==> src/rtl/cordic_quadrant_restore.sv <==
// cordic_quadrant_restore: pops the folded-input sign tags and maps each first-quadrant CORDIC angle back to the full circle.
// Optional QRESTORE_ERR_EN adds a sticky tag_err for lost tags and orphan results.
module cordic_quadrant_restore #(
  parameter int DATA_WIDTH = 16,
  parameter int TAG_DEPTH  = 4
) (
  input  logic                  clk,
  input  logic                  rst_n,
  input  logic                  tag_valid,
  input  logic                  tag_x_neg,
  input  logic                  tag_y_neg,
  output logic                  tag_ready,
  input  logic                  res_valid,
  input  logic [DATA_WIDTH-1:0] res_mag,
  input  logic [DATA_WIDTH-1:0] res_ang,
  output logic                  res_ready,
  output logic                  out_valid,
  output logic [DATA_WIDTH-1:0] out_mag,
  output logic [DATA_WIDTH-1:0] out_ang,
  input  logic                  out_ready
`ifdef QRESTORE_ERR_EN
  ,
  output logic                  tag_err
`endif
);
  localparam int AW = $clog2(TAG_DEPTH);
  localparam logic [DATA_WIDTH-1:0] PI = {1'b1, {(DATA_WIDTH-1){1'b0}}};
  logic [1:0] mem [TAG_DEPTH];
  logic [AW:0] wp, rp;
  logic full, empty, push, pop;
  logic [1:0] head;
  logic [DATA_WIDTH-1:0] ang;
  assign empty = wp == rp;
  assign full = (wp[AW] != rp[AW]) && (wp[AW-1:0] == rp[AW-1:0]);
  assign tag_ready = !full;
  assign res_ready = !empty && (!out_valid || out_ready);
  assign push = tag_valid && tag_ready;
  assign pop = res_valid && res_ready;
  assign head = mem[rp[AW-1:0]];
  // head = {x_neg, y_neg}
  assign ang = head[1] ? (head[0] ? res_ang - PI : PI - res_ang)
                       : (head[0] ? -res_ang : res_ang);
  always_ff @(posedge clk)
    if (push) mem[wp[AW-1:0]] <= {tag_x_neg, tag_y_neg};
  always_ff @(posedge clk or negedge rst_n)
    if (!rst_n) begin
      wp <= '0;
      rp <= '0;
      out_valid <= 1'b0;
      out_mag <= '0;
      out_ang <= '0;
    end else begin
      if (push) wp <= wp + 1'b1;
      if (pop) rp <= rp + 1'b1;
      if (pop) begin
        out_valid <= 1'b1;
        out_mag <= res_mag;
        out_ang <= ang;
      end else if (out_ready) out_valid <= 1'b0;
    end
`ifdef QRESTORE_ERR_EN
  localparam int CW = $clog2(TAG_DEPTH + 1);
  logic [CW-1:0] orphan;
  // orphan saturates at TAG_DEPTH; one more stalled cycle flags the error
  always_ff @(posedge clk or negedge rst_n)
    if (!rst_n) begin
      orphan <= '0;
      tag_err <= 1'b0;
    end else begin
      orphan <= (res_valid && empty) ? (orphan == CW'(TAG_DEPTH) ? orphan : orphan + 1'b1) : '0;
      if ((tag_valid && full) || (res_valid && empty && orphan == CW'(TAG_DEPTH))) tag_err <= 1'b1;
    end
`endif
endmodule

==> config.mk <==
export PLATFORM = ihp-sg13g2
export DESIGN_NAME = cordic_quadrant_restore
export DESIGN_NICKNAME = d
export VERILOG_FILES = /design/src/rtl/cordic_quadrant_restore.sv
export SDC_FILE = /design/constraint.sdc
export NUM_CORES = 1
export LEC_CHECK = 0
export ABC_AREA = 1
export BUFFER_PORTS_ARGS = -buffer_cell sg13g2_buf_2
export CORE_ASPECT_RATIO = 0.75
export CORE_MARGIN = 20
export CORE_UTILIZATION = 55
export DETAILED_ROUTE_END_ITERATION = 7
export GPL_ROUTABILITY_DRIVEN = 0
export PLACE_DENSITY_LB_ADDON = 0.12
export SYNTH_ARGS = -nofsm -noshare
export SYNTH_HDL_FRONTEND = slang
export SYNTH_SLANG_ARGS = --single-unit
==> constraint.sdc <==
create_clock -name clk -period 2.3 [get_ports clk]
set_input_delay 0.115 -clock clk [delete_from_list [all_inputs] [get_ports clk]]
set_output_delay 0.115 -clock clk [all_outputs]
set_load 0.02 [all_outputs]
==> ihp-sg13g2_excerpts/config.mk <==
# Excerpt of ihp-sg13g2/config.mk
# The design's config.mk overrides what is set with ?=.
export DONT_USE_CELLS += \
sg13g2_lgcp_1 \
sg13g2_sighold \
sg13g2_slgcp_1 \
sg13g2_dfrbp_2
export IO_PLACER_V ?= Metal2
export IO_PLACER_H ?= Metal3
export MIN_ROUTING_LAYER    ?= Metal2
export MAX_ROUTING_LAYER    ?= Metal5
==> ihp-sg13g2_excerpts/tech.lef <==
# Excerpt of ihp-sg13g2/lef/sg13g2_tech.lef
LAYER Metal2
  TYPE ROUTING ;
  DIRECTION VERTICAL ;
  PITCH 0.48 ;
  WIDTH 0.20 ;
END Metal2
LAYER Metal3
  TYPE ROUTING ;
  DIRECTION HORIZONTAL ;
  PITCH 0.42 ;
  WIDTH 0.20 ;
END Metal3
LAYER Metal4
  TYPE ROUTING ;
  DIRECTION VERTICAL ;
  PITCH 0.48 ;
  WIDTH 0.20 ;
END Metal4
LAYER Metal5
  TYPE ROUTING ;
  DIRECTION HORIZONTAL ;
  PITCH 0.42 ;
  WIDTH 0.20 ;
END Metal5
# Excerpt of ihp-sg13g2/lef/sg13g2_stdcell.lef
SITE CoreSite
  CLASS CORE ;
  SIZE 0.48 BY 3.78 ;
END CoreSite
==> ihp-sg13g2_excerpts/setRC.tcl <==
# Excerpt of ihp-sg13g2/setRC.tcl
# Resistance in kohm and capacitance in pF, per um of wire. Final timing uses extracted values instead.
set_layer_rc -layer Metal2 -resistance 2.53519E-03 -capacitance 1.69121E-04
set_layer_rc -layer Metal3 -resistance 1.54329E-03 -capacitance 1.82832E-04
set_layer_rc -layer Metal4 -resistance 6.31424E-04 -capacitance 1.66454E-04
set_layer_rc -layer Metal5 -resistance 6.84051E-04 -capacitance 8.57431E-05
set_wire_rc -signal -resistance 2.07259E-03 -capacitance 1.73072E-04
set_wire_rc -clock -resistance 2.48603E-03 -capacitance 1.44812E-04
==> ihp-sg13g2_excerpts/cells.lib <==
/* Excerpt of the cell library that the flow read, with its values unchanged. Cells: for some kinds
   of gate, the type with the most instances after synthesis of the first run. It also covers part
   of the worst setup path after synthesis of the first run. Some of that path's arcs have their
   delay table, in full. Where several tables fit an arc's edges, the slowest sets its delay; tables
   that set no delay on this path are left out. Everything else is left out. */
/* ihp-sg13g2/lib/sg13g2_stdcell_typ_1p20V_25C.lib */
library (sg13g2_stdcell_typ_1p20V_25C) {
  delay_model : table_lookup;
  capacitive_load_unit (1,pf);
  leakage_power_unit : "1pW";
  time_unit : "1ns";
  voltage_unit : "1V";
  nom_temperature : 25;
  nom_voltage : 1.2;
  operating_conditions (sg13g2_stdcell_typ_1p20V_25C) {
    process : 1;
    temperature : 25;
    voltage : 1.2;
  }
  lu_table_template (TIMING_DELAY_7x7ds1) {
    variable_1 : input_net_transition;
    variable_2 : total_output_net_capacitance;
  }
  cell (sg13g2_dfrbpq_1) {
    area : 48.9888;
    cell_leakage_power : 510.516;
    pin (Q) {
      direction : "output";
      function : "IQ";
    }
    pin (CLK) {
      direction : "input";
      capacitance : 0.00276968;
      rise_capacitance : 0.00296935;
      fall_capacitance : 0.00253673;
    }
    pin (D) {
      direction : "input";
      capacitance : 0.00141962;
      rise_capacitance : 0.00140953;
      fall_capacitance : 0.00142972;
    }
    pin (RESET_B) {
      direction : "input";
      capacitance : 0.00508666;
      rise_capacitance : 0.00509659;
      fall_capacitance : 0.00507838;
    }
    ff (IQ,IQN) {
      clear : "RESET_B'";
      clocked_on : "CLK";
      next_state : "D";
    }
  }
  cell (sg13g2_inv_1) {
    area : 5.4432;
    cell_leakage_power : 63.0032;
    pin (Y) {
      direction : "output";
      function : "!(A)";
    }
    pin (A) {
      direction : "input";
      capacitance : 0.00286745;
      rise_capacitance : 0.0029192;
      fall_capacitance : 0.00281571;
    }
  }
  cell (sg13g2_mux2_1) {
    area : 18.144;
    cell_leakage_power : 246.339;
    pin (X) {
      direction : "output";
      function : "(!S*A0)+(S*A1)";
    }
    pin (A0) {
      direction : "input";
      capacitance : 0.00278055;
      rise_capacitance : 0.00282301;
      fall_capacitance : 0.00273808;
    }
    pin (A1) {
      direction : "input";
      capacitance : 0.00288461;
      rise_capacitance : 0.0029269;
      fall_capacitance : 0.00284232;
    }
    pin (S) {
      direction : "input";
      capacitance : 0.00505031;
      rise_capacitance : 0.00509659;
      fall_capacitance : 0.00500403;
    }
  }
  cell (sg13g2_nand2_1) {
    area : 7.2576;
    cell_leakage_power : 81.2456;
    pin (Y) {
      direction : "output";
      function : "!(A*B)";
      timing () {
        related_pin : "A";
        timing_sense : negative_unate;
        timing_type : combinational;
        cell_rise (TIMING_DELAY_7x7ds1) {
          index_1 ("0.0186, 0.0966, 0.174, 0.3294, 0.6408, 1.263, 2.5074");
          index_2 ("0.001, 0.0234, 0.039, 0.0648, 0.108, 0.18, 0.3");
          values ( \
            "0.022718, 0.0868603, 0.130096, 0.20142, 0.320847, 0.520133, 0.85146", \
            "0.0437056, 0.129513, 0.174291, 0.246105, 0.365471, 0.565524, 0.89649", \
            "0.0541793, 0.163308, 0.213434, 0.287968, 0.407899, 0.606988, 0.938816", \
            "0.0673349, 0.215685, 0.278617, 0.36541, 0.493274, 0.695091, 1.0268", \
            "0.0822709, 0.29173, 0.37664, 0.49014, 0.644312, 0.865312, 1.20561", \
            "0.0964593, 0.388683, 0.511224, 0.665425, 0.871485, 1.1448, 1.53076", \
            "0.10454, 0.507495, 0.681373, 0.905076, 1.19194, 1.56387, 2.05647" \
          );
        }
      }
    }
    pin (A) {
      direction : "input";
      capacitance : 0.00288593;
      rise_capacitance : 0.00292764;
      fall_capacitance : 0.00284422;
    }
    pin (B) {
      direction : "input";
      capacitance : 0.00297812;
      rise_capacitance : 0.00309603;
      fall_capacitance : 0.0028602;
    }
  }
  cell (sg13g2_nor2_1) {
    area : 7.2576;
    cell_leakage_power : 82.9235;
    pin (Y) {
      direction : "output";
      function : "!(A+B)";
    }
    pin (A) {
      direction : "input";
      capacitance : 0.00304068;
      rise_capacitance : 0.00301218;
      fall_capacitance : 0.00306918;
    }
    pin (B) {
      direction : "input";
      capacitance : 0.00291906;
      rise_capacitance : 0.00299277;
      fall_capacitance : 0.00284534;
    }
  }
  cell (sg13g2_xnor2_1) {
    area : 14.5152;
    pin (Y) {
      direction : "output";
      function : "!(A^B)";
      timing () {
        related_pin : "B";
        timing_sense : positive_unate;
        timing_type : combinational;
        when : "A";
        cell_rise (TIMING_DELAY_7x7ds1) {
          index_1 ("0.0186, 0.0966, 0.174, 0.3294, 0.6408, 1.263, 2.5074");
          index_2 ("0.001, 0.0234, 0.039, 0.0648, 0.108, 0.18, 0.3");
          values ( \
            "0.0680719, 0.134896, 0.177704, 0.248856, 0.36832, 0.567506, 0.899342", \
            "0.100331, 0.168662, 0.211868, 0.283028, 0.402285, 0.601294, 0.933372", \
            "0.121679, 0.190904, 0.234317, 0.305513, 0.424818, 0.623668, 0.955764", \
            "0.151833, 0.223555, 0.266759, 0.337825, 0.457747, 0.656362, 0.988317", \
            "0.193827, 0.272249, 0.315637, 0.386263, 0.505466, 0.704191, 1.03646", \
            "0.248798, 0.339586, 0.384086, 0.45566, 0.573466, 0.77121, 1.1025", \
            "0.320612, 0.432492, 0.480335, 0.552726, 0.672576, 0.87284, 1.20327" \
          );
        }
      }
    }
    pin (A) {
      direction : "input";
      capacitance : 0.00562179;
      rise_capacitance : 0.00565498;
      fall_capacitance : 0.0055886;
    }
    pin (B) {
      direction : "input";
      capacitance : 0.00508831;
      rise_capacitance : 0.00510961;
      fall_capacitance : 0.00506701;
    }
  }
}
Use of the excerpt's cells after synthesis of the first run.
Cells by type: dfrbpq_1 (count 47, total area 2302.5 um2); nand2_1 (count 32, total area 232.2 um2); nor2_1 (count 20, total area 145.2 um2); inv_1 (count 20, total area 108.9 um2); mux2_1 (count 17, total area 308.4 um2); xnor2_1 (count 15, total area 217.7 um2); types not in the excerpt (17) (count 69, total area 716.7 um2); all cells (count 220, total area 4031.6 um2).

Worst setup path after synthesis of the first run, arc by arc. Ideal clock, no wire load.

Path type: register to register. Launch clock arrival: 0.0000 ns.

Arcs: dfrbpq_1 (timing arc CLK to Q, edge in and out rise to rise, slew at the input 0.0000 ns, load 0.0027 pF, arc delay 0.1522 ns); buf_2 (timing arc A to X, edge in and out rise to rise, slew at the input 0.0235 ns, load 0.0329 pF, arc delay 0.1073 ns); xnor2_1 (timing arc B to Y, edge in and out rise to rise, slew at the input 0.0771 ns, load 0.0062 pF, arc delay 0.1081 ns); nand3b_1 (timing arc C to Y, edge in and out rise to fall, slew at the input 0.0891 ns, load 0.0025 pF, arc delay 0.0925 ns); and2_1 (timing arc A to X, edge in and out fall to fall, slew at the input 0.0557 ns, load 0.0228 pF, arc delay 0.1275 ns); nand2_1 (timing arc A to Y, edge in and out fall to rise, slew at the input 0.0789 ns, load 0.0198 pF, arc delay 0.1068 ns); buf_1 (timing arc A to X, edge in and out rise to rise, slew at the input 0.0965 ns, load 0.0510 pF, arc delay 0.2262 ns); mux2_1 (timing arc S to X, edge in and out rise to fall, slew at the input 0.2150 ns, load 0.0014 pF, arc delay 0.2026 ns).

Arrival time: 1.1231 ns. Data required time: 2.1779 ns. Setup slack: 1.0548 ns.

==> results_dict.tcl, run 1 <==
set metrics [dict create \
    fin_ws_ns 0.7389 \
    path_class "flip-flop to flip-flop" \
    die_h_um 114.1 \
    nWellTaps 0 \
    rr_endpoint "out_ang[9]$_DFFE_PN0P_" \
    min_from "res_mag[3]" \
    diodes 0 \
    finalPower_mw 3.601 \
    die_area_um2 15850 \
    wl_metal3_um 3775 \
    switchingPower_mw 1.114 \
    finalCritPeriodShare 0.6787 \
    rrSetupSlack_ns 0.74 \
    maxSlewViolCount 0 \
    nNetsFinal 358 \
    slowest_stage "xor2_1" \
    num_rows 18 \
    hold_depth 2 \
    peakVddDrop_v 0.008401 \
    max_stage_delay_ns 0.24 \
    setup_violations 0 \
    max_slew_margin 0.8884 \
    dpl.cell_count 308 \
    maxCapViolCount 0 \
    powerDensity_nw_per_um2 734.3 \
    cts_resized 0 \
    min_period_ns 1.561 \
    netSwitchingFraction 0.3095 \
    p_seq_frac 0.503 \
    insertion_delay_ns 0.23 \
    initial_utilization 0.6022 \
    htreeDepth 3 \
    endpoint_kind "flip-flop" \
    metal4_wirelength_um 28 \
    worstPathMaxFanout 8 \
    rr_worst_depth 9 \
    tightest_slew_ns 0.2799 \
    synth-seq-cells 47 \
    grt_overflow_total 0 \
    wl_metal2_um 3398 \
    io_buffers 73 \
    numCtsBuffers 9 \
    io_pins 74 \
    cp_num_buf_inv 2 \
    drt_pre_antenna_iters 4 \
    layout-drive-gt1-share 0.2767 \
    p_int_mw 2.487 \
    grt_max_degree 9 \
    grt_pass1_vias 1882 \
    wirelength_um 7203 \
    clk_pin_slew_ns 0.05 \
    dpl_worst_slack_ns 0.7579 \
    holdBufCountCts 0 \
    hold_viol 0 \
    ant_nets 0 \
    stdcell_count 318 \
    filler_cell_count 304 \
    critPathTopFamily "buffers and inverters" \
    yosysUniqueCellTypes 23 \
    power_frac_clock 0.087 \
    path_cells "buf_1, nand2_1, o21ai_1, nor2_1, xor2_1, buf_1, o21ai_1, xnor2_1, a21oi_1" \
    drt-initial-drc-count 53 \
    drc 0 \
    multiInputGateArea_um2 1520 \
    required_ns 2.41 \
    arrival_ns 1.67 \
    drt-wirelength-per-cell_um 22.65 \
    setup_tns_ns 0 \
    gr-usage-all-layers 0.06508 \
    drv_fanout 0 \
    ys_warn_count 1 \
    status "completed" \
    rsz0062_at_grt "no" \
    r2r-start "rp[0]$_DFFE_PN0P_" \
    regArea_um2 2302 \
    holdPathEnd "out_mag[3]$_DFFE_PN0P_" \
    postCtsSetupBuffers 0 \
    avgSynthCellArea_um2 18.33 \
    startpoint "rp[0]$_DFFE_PN0P_" \
    fin_worst_skew_ns 0.004920 \
    hpwl_um 5875 \
    die_w_um 138.9 \
    power_frac_comb 0.410 \
    clockBufferDepth 2 \
    p_leak_nw 142.3 \
    area_growth_pct 21.65 \
    via_per_inst 5.340 \
    cts_tree "built" \
    fmax_ghz 0.6406 \
    root_buffer "buf_4" \
    cp-start-kind "flip-flop" \
    cts.sink_count 47 \
    grt_pass1_wl_um 11190 \
    synthCells 220 \
    coreArea_um2 6695 \
    num_vias 1698 \
    yosysSeqAreaShare 0.5711 \
    antenna_found_initial 0 \
    synthesis.area_um2 4032 \
    hp-class "input pin to flip-flop" \
]
==> worst max path at each step <==
stage | endpoint | cells after the start | slack [ns]
2_1_floorplan | out_mag[10]$_DFFE_PN0P_ | 7 | 1.05
3_3_place_gp | out_ang[9]$_DFFE_PN0P_ | 10 | 0.80
3_5_place_dp | out_ang[6]$_DFFE_PN0P_ | 9 | 0.76
4_1_cts | out_ang[9]$_DFFE_PN0P_ | 9 | 0.74
5_1_grt | out_ang[9]$_DFFE_PN0P_ | 9 | 0.53
6_report | out_ang[9]$_DFFE_PN0P_ | 9 | 0.74
==> synthesized netlist by cell type <==
library cell  count  area share
nand3_1           4      0.0090
nor2b_1           2      0.0045
nand2b_1          3      0.0068
o21ai_1          16       0.036
nor2_2            2      0.0054
tiehi             1      0.0018
nand3b_1          1      0.0032
nand4_1           3      0.0081
dfrbpq_1         47        0.57
nand2_1          32       0.058
inv_2             1      0.0018
buf_2             1      0.0023
xor2_1            8       0.029
nand2_2           1      0.0027
xnor2_1          15       0.054
inv_1            20       0.027
buf_8             2       0.012
mux2_1           17       0.077
a21oi_1          17       0.038
buf_1             4      0.0072
nor3_2            2      0.0081
and2_1            1      0.0023
nor2_1           20       0.036
==> state kept, by name (all words and copies together), names as in the netlist <==
name,cells
out_ang,16
out_mag,16
mem,8
rp,3
wp,3
out_valid,1
==> metrics by stage <==
stage               hold slack (ns)  instance area, um2    util
floorplan                    0.2120                4082       -
global route                0.04947                4904  0.7325
detailed placement           0.2797                4768  0.7122
finish                      0.07806                4904  0.7325
CTS                         0.06825                4904  0.7325
global placement             0.2780                4768  0.7122
==> routing by layer <==
layer	vias to the layer above	share of wire	track usage
Metal2	754	0.47	0.1446
Metal4	0	0.0039	0
Metal1	936	-	-
Metal3	8	0.52	0.1189
Metal5	-	0	0
==> cells by family after synthesis <==
kind of cell,after synthesis,synth area share
simple gates,71,0.1436
flops,47,0.5711
compound gates,33,0.07426
buf+inv,28,0.04995
xor+xnor,23,0.08281
mux,17,0.07651
other cells,1,0.001800
==> placed cells by master (no fill, tap or decap), types with 15 or more instances in the layout <==
cell / count
a21oi_1: 17
buf_1: 15
buf_2: 73
dfrbpq_1: 47
inv_1: 21
mux2_1: 17
nand2_1: 32
nor2_1: 20
o21ai_1: 16
xnor2_1: 15
==> layout make-up <==
cell class	instances	area share
timing repair buffer	88	0.1572
sequential	47	0.4695
multi-input combinational	144	0.3100
clock buffer	9	0.02664
inverter	21	0.02368
tie	8	0.01184
clock inverter	1	0.001110
==> power by group through the flow <==
| stage | sequential, mW | clock [mW] | combinational (mW) |
|---|---|---|---|
| 2_1_floorplan | 1.96 | 0 | 0.909 |
| 3_3_place_gp | 1.81 | 0 | 1.47 |
| 3_5_place_dp | 1.83 | 0 | 1.48 |
| 4_1_cts | 1.81 | 0.322 | 1.49 |
| 5_1_grt | 1.84 | 0.356 | 1.64 |
| 6_report | 1.81 | 0.313 | 1.48 |
Note: power is estimated with default switching activity, not from simulation.
==> run 2: changes to the inputs <==
Settings changed: ABC_AREA 1 to 0, CORE_UTILIZATION 55 to 47.
Clock period 2.3 ns to 1.4 ns, I/O delays scaled along.
==> run 2 against run 1 <==
Flip-flop and latch count did not move. Critical path depth shrank 2. Critical path type unchanged. Hold slack got worse by 0.051 ns. Register-to-register slack worse by 0.58 ns. Global-route usage down 0.57 points. Cell count down 8.2%. Combinational power grew 79%. Sequential share of layout area down 0.82 points. Highest routed layer unchanged. Cell area is 1.8% higher. Utilization decreased by 12 points. Routed wire length is 4.2% higher.
==> results_dict.tcl, run 2 <==
set metrics [dict create \
    insertion_delay_ns 0.23 \
    synth.largest_area_cell "dfrbpq_1" \
    coreArea_um2 8092 \
    diodes 0 \
    gr-usage-all-layers 0.05934 \
    num_rows 20 \
    drt-wirelength-per-cell_um 25.70 \
    min_period_ns 1.245 \
    via_per_inst 5.466 \
    power_frac_comb 0.425 \
    synthFlopType "dfrbpq_1" \
    hpwl_um 6095 \
    setup_tns_ns 0 \
    synthMostInstantiatedCell "dfrbpq_1" \
    grt_pass1_wl_um 11360 \
    wl_metal2_um 3915 \
    die_area_um2 17740 \
    tightest_slew_ns 0.2858 \
    synthTopCellsByCount "dfrbpq_1, mux2_1, nand2_1" \
    layout-drive-gt1-share 0.3185 \
    metal4_wirelength_um 51 \
    root_buffer "buf_4" \
    nWellTaps 0 \
    power_frac_clock 0.084 \
    drt_pre_antenna_iters 4 \
    drc 0 \
    ant_nets 0 \
    synthesis.area_um2 4055 \
    fin_ws_ns 0.1555 \
    p_leak_nw 226.2 \
    yosys.area.top_type_share 0.5678 \
    maxSlewViolCount 0 \
    status "completed" \
    ys_warn_count 1 \
    required_ns 1.50 \
    final_cell_mix "buf_2, dfrbpq_1, mux2_1" \
    die_h_um 120.4 \
    maxCapViolCount 0 \
    die_w_um 147.3 \
    nNetsFinal 332 \
    layout_commonest_cell "buf_2" \
    switchingPower_mw 1.885 \
    io_buffers 73 \
    worstPathMaxFanout 7 \
    netSwitchingFraction 0.3019 \
    drt-initial-drc-count 66 \
    num_vias 1596 \
    grt_overflow_total 0 \
    rsz0062_at_grt "no" \
    area_growth_pct 23.09 \
    wirelength_um 7504 \
    antenna_found_initial 0 \
    setup_violations 0 \
    dpl_worst_slack_ns 0.08765 \
    synth-seq-cells 47 \
    grt_max_degree 9 \
    avgSynthCellArea_um2 21.01 \
    grt_pass1_vias 1714 \
    fin_worst_skew_ns 0.003622 \
    cp-start-kind "flip-flop" \
    htreeDepth 3 \
    clockBufferDepth 2 \
    initial_utilization 0.5011 \
    arrival_ns 1.35 \
    path_class "flip-flop to flip-flop" \
    io_pins 74 \
    endpoint_kind "flip-flop" \
    hold_viol 0 \
    yosysSeqAreaShare 0.5678 \
    numCtsBuffers 9 \
    synth.area.top_cells "dfrbpq_1, mux2_1, xnor2_1, o21ai_1, nand2_1" \
    wl_metal3_um 3537 \
    p_seq_frac 0.491 \
    fmax_ghz 0.8035 \
    yosysUniqueCellTypes 26 \
    p_int_mw 4.357 \
    synthCells 193 \
    drv_fanout 0 \
    peakVddDrop_v 0.008301 \
    max_slew_margin 0.8860 \
    cts.sink_count 47 \
    clk_pin_slew_ns 0.05 \
    hp-class "input pin to flip-flop" \
    powerDensity_nw_per_um2 1251 \
    cts_tree "built" \
    finalCritPeriodShare 0.8889 \
]
## run 2: changes by cell type after synthesis, moves of 3 or more
cell | before | now
and3_1 | 0 | 3
buf_1 | 4 | 1
a21oi_1 | 17 | 7
nor2_1 | 20 | 7
inv_1 | 20 | 6
nand2_1 | 32 | 22
buf_2 | 1 | 5
nor3_1 | 0 | 4
xnor2_1 | 15 | 18
mux2_1 | 17 | 25
## run 2: logic make-up (layout without fill, tap and decap cells)
logic type,count (synthesis),after routing,synth area share
AOI/OAI and AO/OA,25,25,0.05593
and+or+nand+nor,53,53,0.1150
xor gates and xnor gates,26,26,0.09306
muxes,27,27,0.1306
other,1,8,0.001790
DFF,47,47,0.5678
buffers and inverters,14,106,0.03579
## run 2: worst paths after layout
kind,end,slack [ns],cells after the start,startpoint
min in group asynchronous,out_mag[8]$_DFFE_PN0P_,0.06,1,rst_n
hold / removal,out_mag[2]$_DFFE_PN0P_,0.03,2,res_mag[2]
max in group asynchronous,wp[1]$_DFFE_PN0P_,0.95,3,rst_n
setup reg to reg,out_ang[4]$_DFFE_PN0P_,0.16,7,rp[0]$_DFFE_PN0P_
setup / recovery,out_ang[4]$_DFFE_PN0P_,0.16,7,rp[0]$_DFFE_PN0P_
hold reg to reg,out_ang[9]$_DFFE_PN0P_,0.29,2,out_ang[9]$_DFFE_PN0P_
## run 2: layout make-up
cell class / count / area, um2
timing repair buffer: 90 / 861.8
inverter: 6 / 32.66
clock buffer: 9 / 130.6
fill: 414 / 3101
multi-input combinational: 131 / 1600
clock inverter: 1 / 5.443
sequential: 47 / 2302
tie: 8 / 58.06
## run 2: routing by layer
metal | GRT usage | vias up | part of all wire
Metal5 | 0 | - | 0
Metal4 | 0 | 0 | 0.0068
Metal3 | 0.1012 | 14 | 0.47
Metal2 | 0.1413 | 695 | 0.52
Metal1 | - | 887 | -
## run 2: repair_timing
action,in CTS,in global routing
gates resized for setup,0,0
endpoints found under the setup margin,0,2
endpoints found under the hold margin,0,1
hold buffers,0,1
setup buffers,0,1
## run 2: power by group through the flow
stage               registers (mW)  clock network [mW]  logic, mW
global placement              3.08                   0       2.62
finish                        3.07               0.523       2.65
global route                  3.12               0.578       2.92
detailed placement            3.10                   0       2.64
CTS                           3.08               0.542       2.65
floorplan                     3.28                   0       1.64
## run 2: through the flow
stage               total power, mW  instance area, um2  hold slack [ns]  std cells  utilization
floorplan                     4.917                4106           0.1670        200            -
global placement              5.701                4830           0.2582        280       0.5969
detailed placement            5.741                4830           0.2602        280       0.5969
CTS                           6.269                4966          0.01308        290       0.6137
global route                  6.617                4991         0.002034        292       0.6168
finish                        6.242                4991          0.02726        292       0.6168
## run 2: critical path, cell delays in order (launching register included)
cell and delay, ns:
dfrbpq_1 0.29, xnor2_1 0.15, and3_1 0.19, or2_1 0.16, buf_4 0.14, buf_1 0.09
nand2_1 0.06, o21ai_1 0.04
==> run 3: changes to the inputs <==
Settings changed: CELL_PAD_IN_SITES_DETAIL_PLACEMENT from default to 1, CELL_PAD_IN_SITES_GLOBAL_PLACEMENT from default to 1, CORE_UTILIZATION 47 to 38.
==> run 3 against run 2 <==
Non-clock buffer count up 3. Die area rose by 16%. Global-route usage is 0.090 points lower. Utilization shrank 11 points. Cell area shrank 0.25%. Hold slack worse by 0.0034 ns. Cell count rose by 1.0%. Combinational power grew 3%. Flip-flop and latch count did not move. Largest cell class unchanged. Largest power group unchanged. Highest routed layer unchanged.
==> results_dict.tcl, run 3 (synthesis results as in run 2) <==
set metrics [dict create \
    status "completed" \
    powerDensity_nw_per_um2 1270 \
    peakVddDrop_v 0.01770 \
    power_frac_clock 0.085 \
    rsz0062_at_grt "no" \
    finalCritPeriodShare 0.9067 \
    antenna_found_initial 0 \
    hpwl_um 6897 \
    cts_resized 0 \
    dpl_worst_slack_ns 0.06755 \
    clk_pin_slew_ns 0.05 \
    required_ns 1.51 \
    nNetsFinal 335 \
    rr_worst_depth 6 \
    hold_depth 2 \
    clockBufferDepth 2 \
    final_cell_mix "buf_2, dfrbpq_1, mux2_1" \
    wirelength_um 8526 \
    coreArea_um2 9899 \
    postCtsSetupBuffers 0 \
    grt_max_degree 9 \
    drv_fanout 0 \
    cts_tree "built" \
    power_frac_comb 0.434 \
    arrival_ns 1.38 \
    root_buffer "buf_4" \
    via_per_inst 5.712 \
    endpoint_kind "flip-flop" \
    setup_violations 0 \
    grt_overflow_total 0 \
    netSwitchingFraction 0.3125 \
    p_int_mw 4.346 \
    fmax_ghz 0.7878 \
    htreeDepth 3 \
    p_leak_nw 311.7 \
    numCtsBuffers 9 \
    hp-class "input pin to flip-flop" \
    min_period_ns 1.269 \
    hold_viol 0 \
    cp-start-kind "flip-flop" \
    io_buffers 73 \
    fin_worst_skew_ns 0.007741 \
    fin_ws_ns 0.1307 \
    holdBufCountCts 0 \
    insertion_delay_ns 0.24 \
    gr-usage-all-layers 0.05844 \
    maxCapViolCount 0 \
    layout-drive-gt1-share 0.3051 \
    path_class "flip-flop to flip-flop" \
    area_growth_pct 22.77 \
    tightest_slew_ns 0.3682 \
    die_h_um 129.5 \
    drc 0 \
    num_rows 22 \
    switchingPower_mw 1.976 \
    max_slew_margin 0.8531 \
    grt_pass1_wl_um 13070 \
    hold_slack_ns 0.02389 \
    worstPathMaxFanout 8 \
    maxSlewViolCount 0 \
    io_pins 74 \
    cts.sink_count 47 \
    nWellTaps 0 \
    layout_commonest_cell "buf_2" \
    die_area_um2 20620 \
    num_vias 1685 \
    ant_nets 0 \
    p_seq_frac 0.481 \
    initial_utilization 0.4096 \
    diodes 0 \
    drt-initial-drc-count 51 \
    drt-wirelength-per-cell_um 28.90 \
    grt_pass1_vias 1873 \
    drt_pre_antenna_iters 4 \
    die_w_um 159.3 \
    setup_tns_ns 0 \
]
==> run 3: cell count changes in the layout (fill, tap and decap cells not counted) <==
cell           change
buf_2              -1
buf_1              +7
dlygate4sd3_1      -1
buf_4              -1
buf_8              -1
==> run 3: power groups by stage <==
stage	Sequential, mW	Clock, mW	Combinational, mW
after floorplan	3.28	0	1.64
after global placement	3.07	0	2.67
after detailed placement	3.08	0	2.75
after CTS	3.06	0.549	2.76
after global routing	3.10	0.601	3.02
final	3.04	0.536	2.74
==> run 3: cell type report <==
type                            count  area [um2]
Fill cell                         657        4921
Inverter                            6       32.66
Tie cell                            8       58.06
Clock buffer                        9       130.6
Sequential cell                    47        2302
Multi-Input combinational cell    131        1600
Clock inverter                      1       5.443
Timing Repair Buffer               93       849.1
==> run 3: per-stage QoR <==
step	area (um2)	std cells	utilization	total power, mW
after global routing	4979	295	0.5029	6.729
after global placement	4834	284	0.4883	5.740
after floorplan	4106	200	-	4.917
after CTS	4970	294	0.5020	6.372
after detailed placement	4834	284	0.4883	5.823
final	4979	295	0.5029	6.322
==> run 3: final timing paths <==
path                                          from                       to  slack, ns
max reg2reg                      rp[0]$_DFFE_PN0P_  out_ang[12]$_DFFE_PN0P_       0.13
min in group asynchronous                    rst_n        rp[0]$_DFFE_PN0P_       0.08
max                              rp[0]$_DFFE_PN0P_  out_ang[12]$_DFFE_PN0P_       0.13
min                                     res_mag[6]   out_mag[6]$_DFFE_PN0P_       0.02
min reg2reg                out_ang[10]$_DFFE_PN0P_  out_ang[10]$_DFFE_PN0P_       0.29
max in group asynchronous                    rst_n  out_mag[15]$_DFFE_PN0P_       1.02
==> run 3: worst max-delay path: stages, from the launching register on <==
cell and delay [ns]:
dfrbpq_1 0.29, mux4_1 0.32, xnor2_1 0.11, buf_2 0.14, a21oi_1 0.10, xnor2_1 0.10, o21ai_1 0.10
==> run 3: layer usage <==
| layer | part of all wire | wire (um) | vias up | track usage |
|---|---|---|---|---|
| Metal5 | 0 | 0 | - | 0 |
| Metal4 | 0.0039 | 33 | 0 | 0 |
| Metal3 | 0.48 | 4126 | 7 | 0.09586 |
| Metal2 | 0.51 | 4367 | 781 | 0.1450 |
| Metal1 | - | - | 897 | - |
